### config.mk
export PLATFORM = asap7
export DESIGN_NAME = bcd_display_scanner
export DESIGN_NICKNAME = d
export VERILOG_FILES = /design/src/rtl/bcd_display_scanner.sv
export SDC_FILE = /design/constraint.sdc
export NUM_CORES = 1
export LEC_CHECK = 0
export ABC_AREA = 1
export BUFFER_PORTS_ARGS = -buffer_cell BUFx2_ASAP7_75t_R
export CAP_MARGIN = 10
export CORE_MARGIN = 1.2
export CORE_UTILIZATION = 50
export CORNER = BC
export DETAILED_ROUTE_END_ITERATION = 6
export PLACE_DENSITY = 0.85
export SKIP_CTS_REPAIR_TIMING = 1
export SYNTH_ARGS = -nofsm -noshare
export SYNTH_HDL_FRONTEND = slang
export SYNTH_SLANG_ARGS = --single-unit
### constraint.sdc
# times in ps, capacitances in fF
create_clock -name clk -period 210 [get_ports clk]
set_input_delay 52.5 -clock clk [delete_from_list [all_inputs] [get_ports clk]]
set_output_delay 52.5 -clock clk [all_outputs]
set_load 2 [all_outputs]
### src/rtl/bcd_display_scanner.sv
// -----------------------------------------------------------------------------
// bcd_display_scanner
//
// Purpose:
//   Drives a time-multiplexed 7-segment display from the BCD time digits of the
//   clock counters. One digit is lit per scan slot. The first BLANK_CYCLES of
//   every slot keep all digits dark so the previous digit's segments never
//   ghost onto the next one. Leading zeros can be suppressed. The inputs are
//   snapshotted once per frame, so a counter rollover mid-scan can never show
//   a frame that mixes old and new digits.
//
// Ports:
//   clk         in   1             system clock
//   reset       in   1             synchronous reset, active-high
//   digits_in   in   4*NUM_DIGITS  BCD digits; digit i = digits_in[4i+3:4i]
//   dp_in       in   NUM_DIGITS    decimal point request per digit
//   blank_zero  in   1             1: suppress leading zeros
//   seg_out     out  7             segments {g,f,e,d,c,b,a}
//   dp_out      out  1             decimal point of the lit digit
//   dig_sel     out  NUM_DIGITS    one-hot digit enable
//   frame_tick  out  1             one-cycle pulse after the last cycle of a frame
//
// All outputs are registered. The value in cycle n+1 reflects the scan
// position and the snapshot of cycle n.
// -----------------------------------------------------------------------------
module bcd_display_scanner #(
   parameter int NUM_DIGITS     = 6,
   parameter int SCAN_DIV       = 50000,
   parameter int BLANK_CYCLES   = 2,
   parameter bit SEG_ACTIVE_LOW = 1'b1,
   parameter bit DIG_ACTIVE_LOW = 1'b1
) (
   input  logic                    clk,
   input  logic                    reset,
   input  logic [4*NUM_DIGITS-1:0] digits_in,
   input  logic [NUM_DIGITS-1:0]   dp_in,
   input  logic                    blank_zero,
   output logic [6:0]              seg_out,
   output logic                    dp_out,
   output logic [NUM_DIGITS-1:0]   dig_sel,
   output logic                    frame_tick
);

   localparam int DIV_W = (SCAN_DIV > 1)   ? $clog2(SCAN_DIV)   : 1;
   localparam int IDX_W = (NUM_DIGITS > 1) ? $clog2(NUM_DIGITS) : 1;

   localparam logic [DIV_W-1:0] DIV_LAST  = DIV_W'(SCAN_DIV - 1);
   localparam logic [IDX_W-1:0] IDX_LAST  = IDX_W'(NUM_DIGITS - 1);
   localparam logic [DIV_W-1:0] BLANK_END = DIV_W'(BLANK_CYCLES);

   // Polarity masks: the internal datapath is active-high, XOR at the register input.
   localparam logic [6:0]            SEG_POL = {7{SEG_ACTIVE_LOW}};
   localparam logic [NUM_DIGITS-1:0] DIG_POL = {NUM_DIGITS{DIG_ACTIVE_LOW}};

   // Active-high 7-segment decode, {g,f,e,d,c,b,a}. Non-BCD nibbles show a dash.
   function automatic logic [6:0] seg_decode(input logic [3:0] bcd);
      logic [6:0] seg;
      case (bcd)
         4'd0:    seg = 7'h3F;
         4'd1:    seg = 7'h06;
         4'd2:    seg = 7'h5B;
         4'd3:    seg = 7'h4F;
         4'd4:    seg = 7'h66;
         4'd5:    seg = 7'h6D;
         4'd6:    seg = 7'h7D;
         4'd7:    seg = 7'h07;
         4'd8:    seg = 7'h7F;
         4'd9:    seg = 7'h6F;
         default: seg = 7'h40;
      endcase
      return seg;
   endfunction

   // ---------------------------------------------------------------------------
   // State
   // ---------------------------------------------------------------------------
   logic [DIV_W-1:0]                div_q, div_d;
   logic [IDX_W-1:0]                idx_q, idx_d;
   logic [NUM_DIGITS-1:0][3:0]      snap_digits_q, snap_digits_d;
   logic [NUM_DIGITS-1:0]           snap_dp_q, snap_dp_d;
   logic                            snap_bz_q, snap_bz_d;

   logic [6:0]                      seg_q, seg_d;
   logic                            dp_q, dp_d;
   logic [NUM_DIGITS-1:0]           dig_q, dig_d;
   logic                            tick_q, tick_d;

   // ---------------------------------------------------------------------------
   // Scan counters and per-frame snapshot
   // ---------------------------------------------------------------------------
   logic frame_start;
   assign frame_start = (div_q == '0) && (idx_q == '0);

   always_comb begin
      // NOTE: every signal driven here gets a default first, so no path can
      // leave it unassigned and infer a latch.
      div_d         = div_q;
      idx_d         = idx_q;
      snap_digits_d = snap_digits_q;
      snap_dp_d     = snap_dp_q;
      snap_bz_d     = snap_bz_q;

      if (div_q == DIV_LAST) begin
         div_d = '0;
         idx_d = (idx_q == IDX_LAST) ? '0 : idx_q + IDX_W'(1);
      end else begin
         div_d = div_q + DIV_W'(1);
      end

      // The display shows only these registers, so a change on digits_in
      // part-way through a frame stays invisible until the next frame.
      if (frame_start) begin
         snap_digits_d = digits_in;
         snap_dp_d     = dp_in;
         snap_bz_d     = blank_zero;
      end
   end

   // ---------------------------------------------------------------------------
   // Leading-zero suppression mask
   // Walk from the most significant digit downwards. A digit is blanked while it
   // and every digit above it are zero. Digit 0 is never blanked, so "0" still
   // shows when the whole value is zero.
   // ---------------------------------------------------------------------------
   logic [NUM_DIGITS-1:0] lz_blank;

   always_comb begin
      logic zero_above;
      zero_above = 1'b1;
      lz_blank   = '0;
      for (int i = NUM_DIGITS - 1; i >= 1; i--) begin
         zero_above  = zero_above && (snap_digits_q[i] == 4'd0);
         lz_blank[i] = snap_bz_q && zero_above;
      end
   end

   // ---------------------------------------------------------------------------
   // Digit select for the current slot
   // An explicit compare loop is used rather than a variable index, so an idx
   // value that cannot be reached never produces an out-of-range select.
   // ---------------------------------------------------------------------------
   logic [3:0]            cur_digit;
   logic                  cur_dp;
   logic                  cur_blank;
   logic [NUM_DIGITS-1:0] dig_onehot;

   always_comb begin
      cur_digit  = 4'd0;
      cur_dp     = 1'b0;
      cur_blank  = 1'b0;
      dig_onehot = '0;
      for (int i = 0; i < NUM_DIGITS; i++) begin
         if (idx_q == IDX_W'(i)) begin
            cur_digit     = snap_digits_q[i];
            cur_dp        = snap_dp_q[i];
            cur_blank     = lz_blank[i];
            dig_onehot[i] = 1'b1;
         end
      end
   end

   // ---------------------------------------------------------------------------
   // Output next-state
   // The slot stays dark during its first BLANK_CYCLES. A suppressed leading
   // zero keeps its digit enabled and its decimal point. Only the segments go
   // dark, so the brightness of the lit digits stays the same.
   // ---------------------------------------------------------------------------
   logic       lit;
   logic [6:0] seg_act;

   always_comb begin
      lit     = (div_q >= BLANK_END);
      seg_act = (lit && !cur_blank) ? seg_decode(cur_digit) : 7'h00;
      seg_d   = seg_act ^ SEG_POL;
      dp_d    = (lit && cur_dp) ^ SEG_ACTIVE_LOW;
      dig_d   = (lit ? dig_onehot : '0) ^ DIG_POL;
      tick_d  = (idx_q == IDX_LAST) && (div_q == DIV_LAST);
   end

   // ---------------------------------------------------------------------------
   // Registers
   // ---------------------------------------------------------------------------
   always_ff @(posedge clk) begin
      // NOTE: state is updated with non-blocking assignments, so every register
      // samples the values from before the edge and register order does not matter.
      if (reset) begin
         div_q         <= '0;
         idx_q         <= '0;
         // NOTE: the snapshot is a handful of flops, not a RAM. Clearing it on
         // reset is cheap and keeps the first frame deterministic.
         snap_digits_q <= '0;
         snap_dp_q     <= '0;
         snap_bz_q     <= 1'b0;
         seg_q         <= SEG_POL;
         dp_q          <= SEG_ACTIVE_LOW;
         dig_q         <= DIG_POL;
         tick_q        <= 1'b0;
      end else begin
         div_q         <= div_d;
         idx_q         <= idx_d;
         snap_digits_q <= snap_digits_d;
         snap_dp_q     <= snap_dp_d;
         snap_bz_q     <= snap_bz_d;
         seg_q         <= seg_d;
         dp_q          <= dp_d;
         dig_q         <= dig_d;
         tick_q        <= tick_d;
      end
   end

   assign seg_out    = seg_q;
   assign dp_out     = dp_q;
   assign dig_sel    = dig_q;
   assign frame_tick = tick_q;

endmodule

==> reports/metrics.cfg, run 1 <==
[outcome]
status = finished with violations
violations_in_the_final_reports = negative setup slack

[detailed_routing]
drt_first_pass_iters = 3
drt-total-wl_um = 908
detail_route.wl_per_cell_um = 1.56
drc = 0
drt_iter0_drc = 59
via_count = 3480
drt.antenna.violating_nets = 0
post_drt_via_cell_ratio = 5.97

[synthesis]
postSynth.asyncResetShare_pct = 0
area_share_of_xor_xnor_cells_in_the_synthesized_design_pct = 0.298
synth.top_cells.by_area = DFFHQNx1 (35%), NAND2x1 (14%), AOI21x1 (10%)
nets_in_the_synthesized_netlist = 461
yosys.cell_types.count = 34
yosys.cell_count.top_type = NAND2x1
top_area_cell_type_share_of_the_netlist_area_pct = 35.2
mappedNetlistArea_um2 = 53.8
synthesis.yosys.warnings = 1
syn-mean-instance-area_um2 = 0.126
synthesized_area_fraction_occupied_by_ao_oa_aoi_and_oai_cells_pct = 15.9
leading_register_cell_type_out_of_synthesis = DFFHQNx1
yosysTopAreaCell = DFFHQNx1
synth_fa_ha_area_share_pct = 0
synth_cells = 428
seq_cells_post_synth = 65
synth_simple_gate_area_share_pct = 38.7
post_synth_most_frequent_cells = NAND2x1 (88), INVx1 (69), DFFHQNx1 (65)
main_combinational_cell_family_by_area_after_synthesis = simple AND/OR/NAND/NOR gates
synth.yosys.seq_area_share_pct = 35.2

[setup_path]
crit_arrival_ps = 247
number_of_cells_on_the_worst_reg_to_reg_path = 11
cpMostUsedCell = NOR2x2
timing.critical_path.max_delay_family = simple AND/OR/NAND/NOR gates
worst-path-stages = 11
critical-path-slowest-cell = DFFHQNx2
critical-path-max-stage-delay_ps = 59
series_of_cell_instances_along_the_critical_path = INVx5 -> NOR2x2 -> NAND2x2 -> NOR2x2 -> NOR2x1 -> NAND2x1 -> NOR2x2 -> BUFx3 -> AOI21x1 -> NAND2x1 -> NAND2x2
timing.critical_path.required_ps = 247
cp_num_buf_inv = 2
worst_setup_path_end_kind = flop
startpoint_type = flop
timing_worst_setup_path_type = flop to flop
critPathMaxFanout = 5

[timing]
final.setup.worst_slack_ps = -0.0784
max_freq_mhz = 4760
relSlewSlack_pct = 75.5
timing_hold_violations_final = 0
tightestPinTransition_ps = 78.4
hold-worst-slack_ps = 19.2
tns_ps = -0.0784
setup_viol = 1
final.setup_skew_ps = 3.31
timing.final.crit_period_ps = 210
period_share_pct = 100
report.final.slew_viol_count = 0
grt_setup_unrepaired = true

[global_route]
grt_start_max_net_pins = 35
number_of_global_route_vias_before_repair = 3401
grt_first_pass_wirelength_mm = 1.51
globalRouteTotalUtil_pct = 7.08
total_global_routing_overflow = 0

[placement]
dpl-instance-area_um2 = 59.8
last_weighted_congestion_value_of_the_routability_driven_placer = 0.599
port_buffers = 47
detailedPlacementHpwl_um = 717

[cts]
clk-insertion-delay-late_ps = 46
clockRootBuffer = BUFx2
cts_tree = built
clkSlewWorstSetupHoldPaths_ps = 24
clock_path_buffers = 2
count_of_clock_tree_sinks = 65
cts_htree_levels = 3
numCtsBuffers = 9

[floorplanning]
pin_count = 48
dieWidth_um = 12.8
initial_utilization_pct = 52.2
rows = 37
fp.dieH_um = 12.8
fp.dieArea_um2 = 163
core_region_area_um2 = 103

[cells_and_area]
net_count_reported_at_finish = 537
multi_input_comb_area_um2 = 30.0
antenna_diode_count = 0
area_growth_from_synthesis_to_layout_pct = 16.3
register_area_um2 = 19.0
fin_area_um2 = 62.6
drive_above_1_share_pct = 29.3
fillCellCount = 517

[run]
drv_cap = 0

[worst_hold_path]
hold_path_depth = 3
holdCritPathClass = primary input to flop

[pwr]
irDropWorstVdd_mv = 6.11
power_leakage_nw = 41.2
power_per_cell_area_nw_per_um2 = 16800

[through the flow]
| stage | setup slack, ps | instances | power, mW | util [%] |
|---|---|---|---|---|
| after detailed placement | -2.14 | 559 | 0.738 | 58.0 |
| after global routing | -7.49 | 583 | 1.08 | 60.7 |
| after global placement | 2.89 | 559 | 0.735 | 58.0 |
| after floorplan | 4.92 | 428 | 0.711 | - |
| after CTS | -5.24 | 575 | 1.05 | 59.6 |
| final | -0.0784 | 583 | 1.05 | 60.7 |
[final cells by class]
type / instances / area share, %
inverter: 74 / 5.57
tap: 74 / 3.45
timing repair inverter: 1 / 0.140
timing repair buffer: 77 / 10.1
sequential: 65 / 30.3
clock buffer: 15 / 2.40
multi-input combinational: 276 / 47.9
clock inverter: 1 / 0.116
[cell families (layout without fill, tap and decap cells)]
| group | count (synthesis) | count (layout) |
|---|---|---|
| compound gates | 76 | 76 |
| xor+xnor | 1 | 1 |
| buf+inv | 87 | 168 |
| flops | 65 | 65 |
| simple gates | 199 | 199 |
[layout by cell type, fill, tap and decap left out, drive strengths merged]
| cell | n |
|---|---|
| BUF | 92 |
| NAND2 | 106 |
| OAI21 | 15 |
| AO21 | 11 |
| DFFHQN | 65 |
| NAND3 | 16 |
| AND4 | 5 |
| OAI22 | 1 |
| XOR2 | 1 |
| OA21 | 1 |
| AO32 | 2 |
| AOI21 | 46 |
| NOR3 | 6 |
| AND2 | 10 |
| OR4 | 3 |
| INV | 76 |
| AND3 | 21 |
| OR2 | 1 |
| NOR2 | 30 |
| AND5 | 1 |
[worst reg2reg max path: stages, from the launching register on]
cell	delay [ps]
DFFHQNx2	59
INVx5	13
NOR2x2	16
NAND2x2	15
NOR2x2	11
NOR2x1	9
NAND2x1	15
NOR2x2	13
BUFx3	16
AOI21x1	11
NAND2x1	11
NAND2x2	11
[power by group]
group	switching, mW	total, mW	internal [mW]
Combinational	0.133	0.214	0.0809
Sequential	0.0158	0.514	0.498
Clock	0.166	0.323	0.158
Total	0.314	1.05	0.737
[registers in the layout (all words and copies together) (netlist names)]
| register | count |
|---|---|
| idx_q | 3 |
| seg_out | 7 |
| snap_bz_q | 1 |
| frame_tick | 1 |
| dig_sel | 6 |
| snap_dp_q | 6 |
| dp_out | 1 |
| div_q | 16 |
| snap_digits_q | 24 |
[path summary, 6_finish.rpt]
kind | start | end | slack [ps]
max reg2reg | idx_q[1] | seg_out[5] | -0.08
max | idx_q[1] | seg_out[5] | -0.08
min reg2reg | div_q[14] | div_q[14] | 44
min | digits_in[20] | snap_digits_q[20] | 19
[metal layers]
| metal | global-route usage, % | up-vias | routed length [um] |
|---|---|---|---|
| M1 | - | 1494 | - |
| M2 | 16.0 | 1796 | 377 |
| M3 | 13.3 | 162 | 418 |
| M4 | 2.18 | 28 | 79 |
| M5 | 3.21 | 0 | 32 |
| M6 | 0 | 0 | 0 |
| M7 | 0 | - | 0 |
Power figures use the tool's default switching activity.
==> inputs of run 2 (changes only) <==
CELL_PAD_IN_SITES_DETAIL_PLACEMENT = 0   (was default)
CELL_PAD_IN_SITES_GLOBAL_PLACEMENT = 1   (was default)
CORE_UTILIZATION = 42   (was 50)
PLACE_DENSITY = 0.89   (was 0.85)
==> reports/metrics.cfg, run 2 (synthesis results as in run 1) <==
[outcome]
status = finished clean

[cts]
cts_htree_levels = 3
clk-insertion-delay-late_ps = 47
numCtsBuffers = 9
clock_path_buffers = 2
clkSlewWorstSetupHoldPaths_ps = 17
count_of_clock_tree_sinks = 65
clockRootBuffer = BUFx4
cts_tree = built

[detailed_routing]
m4WireLength_um = 66
post_drt_via_cell_ratio = 5.88
detail_route.wl_per_cell_um = 1.55
drt_iter0_drc = 35
via_count = 3539
drc = 0
drt_first_pass_iters = 2
drt.antenna.violating_nets = 0
wl_m3_um = 422
drt-total-wl_um = 934
route.layer.m2.wl_um = 418

[worst_hold_path]
min_from = dp_in[0]
holdCritPathClass = primary input to flop

[floorplanning]
pin_count = 48
core_region_area_um2 = 124
fp.dieH_um = 13.7
rows = 41
initial_utilization_pct = 43.3
fp.dieArea_um2 = 188
dieWidth_um = 13.7

[pwr]
switchingPower_uw = 334
flop_pwr_share_pct = 41.9
power_leakage_nw = 43.6
power.internal_uw = 897
power_per_cell_area_nw_per_um2 = 19000
power.share.combinational_pct = 17.5
fin_total_pwr_mw = 1.23
irDropWorstVdd_mv = 15.4
switching_share_pct = 27.2
clockPowerShare_pct = 40.6

[timing]
hold-worst-slack_ps = 19.1
tns_ps = 0
final.setup.worst_slack_ps = 2.40
timing_hold_violations_final = 0
grt_setup_unrepaired = true
tightestPinTransition_ps = 82.7
period_share_pct = 98.9
timing.final.crit_period_ps = 208
report.final.slew_viol_count = 0
setup_viol = 0
max_freq_mhz = 4820
final.setup_skew_ps = 3.16
relSlewSlack_pct = 74.2

[cells_and_area]
area_growth_from_synthesis_to_layout_pct = 20.3
antenna_diode_count = 0
drive_above_1_share_pct = 30.0
most_common_cell_after_layout_fill_and_taps_aside = NAND2x1
largest-register = snap_digits_q
fin_cells = 602
final_cell_mix = NAND2x1 (88), INVx1 (69), DFFHQNx1 (62)
net_count_reported_at_finish = 548
largest_register_ffs = 24

[placement]
detailedPlacementHpwl_um = 745
place_ws_ps = -9.15
port_buffers = 47
placed_cells_incl_taps = 570
last_weighted_congestion_value_of_the_routability_driven_placer = 0.562

[setup_path]
worst_setup_path_end_kind = flop
series_of_cell_instances_along_the_critical_path = BUFx6f -> NAND2x2 -> NOR2x2 -> AND2x4 -> NAND2x2 -> CKINVDCx8 -> NAND2x1 -> AOI21x1
critical_path.startpoint = idx_q[0]
crit_arrival_ps = 250
critPathMaxFanout = 31
cpMostUsedCell = NAND2x2
critical-path-slowest-cell = DFFHQNx1
worst_reg2reg_path_startpoint = idx_q[0]
critical-path-max-stage-delay_ps = 39
startpoint_type = flop
timing.critical_path.required_ps = 253
timing_worst_setup_path_type = flop to flop

[global_route]
grt_start_max_net_pins = 35
globalRouteTotalUtil_pct = 6.30
total_global_routing_overflow = 0
grt_first_pass_wirelength_mm = 1.57
number_of_global_route_vias_before_repair = 3343

[run]
drv_cap = 0

-- run 2: changes by cell type in the layout (fill, tap and decap cells not counted), sizes merged --
cell,before,now
CKINVDC,0,1
BUF,92,102
-- run 2: worst paths after layout --
check,to,slack (ps),depth (start not counted)
max reg2reg,snap_digits_q[11],2,8
min,snap_dp_q[0],19,3
min reg2reg,div_q[12],48,2
max,snap_digits_q[11],2,8
-- run 2: power by group through the flow --
stage,clock [mW],combinational (mW),sequential (mW)
final,0.499,0.216,0.516
after global routing,0.518,0.226,0.517
after CTS,0.503,0.208,0.516
after detailed placement,0,0.208,0.533
after global placement,0,0.206,0.533
after floorplan,0,0.180,0.531
-- run 2: stage by stage --
stage / cell area [um^2] / util, %
6_report: 64.7 / 52.1
5_1_grt: 64.7 / 52.1
4_1_cts: 62.9 / 50.6
3_5_place_dp: 60.3 / 48.5
3_3_place_gp: 60.3 / 48.5
2_1_floorplan: 53.8 / -
-- run 2: critical path, delay by kind of cell (launching register included) --
| family | cells | cell delay (ps) |
|---|---|---|
| AND/OR/NAND/NOR | 5 | 97 |
| AO/OA/AOI/OAI | 1 | 9 |
| flip-flops | 1 | 39 |
| buffers and inverters | 2 | 40 |
-- run 2: per-layer routing --
layer  track usage [%]  share of wire, %
M7                   0                 0
M6                   0                 0
M5                2.12               2.8
M4                2.26               7.1
M3                11.1                45
M2                15.5                45
-- run 2: final cells by class --
| cell class | instances | area, um^2 |
|---|---|---|
| Clock buffer | 13 | 2.35 |
| Sequential cell | 65 | 19.0 |
| Multi-Input combinational cell | 276 | 29.6 |
| Clock inverter | 3 | 0.248 |
| Timing Repair Buffer | 89 | 7.51 |
| Tap cell | 82 | 2.39 |
| Inverter | 74 | 3.66 |
| Fill cell | 654 | 59.6 |
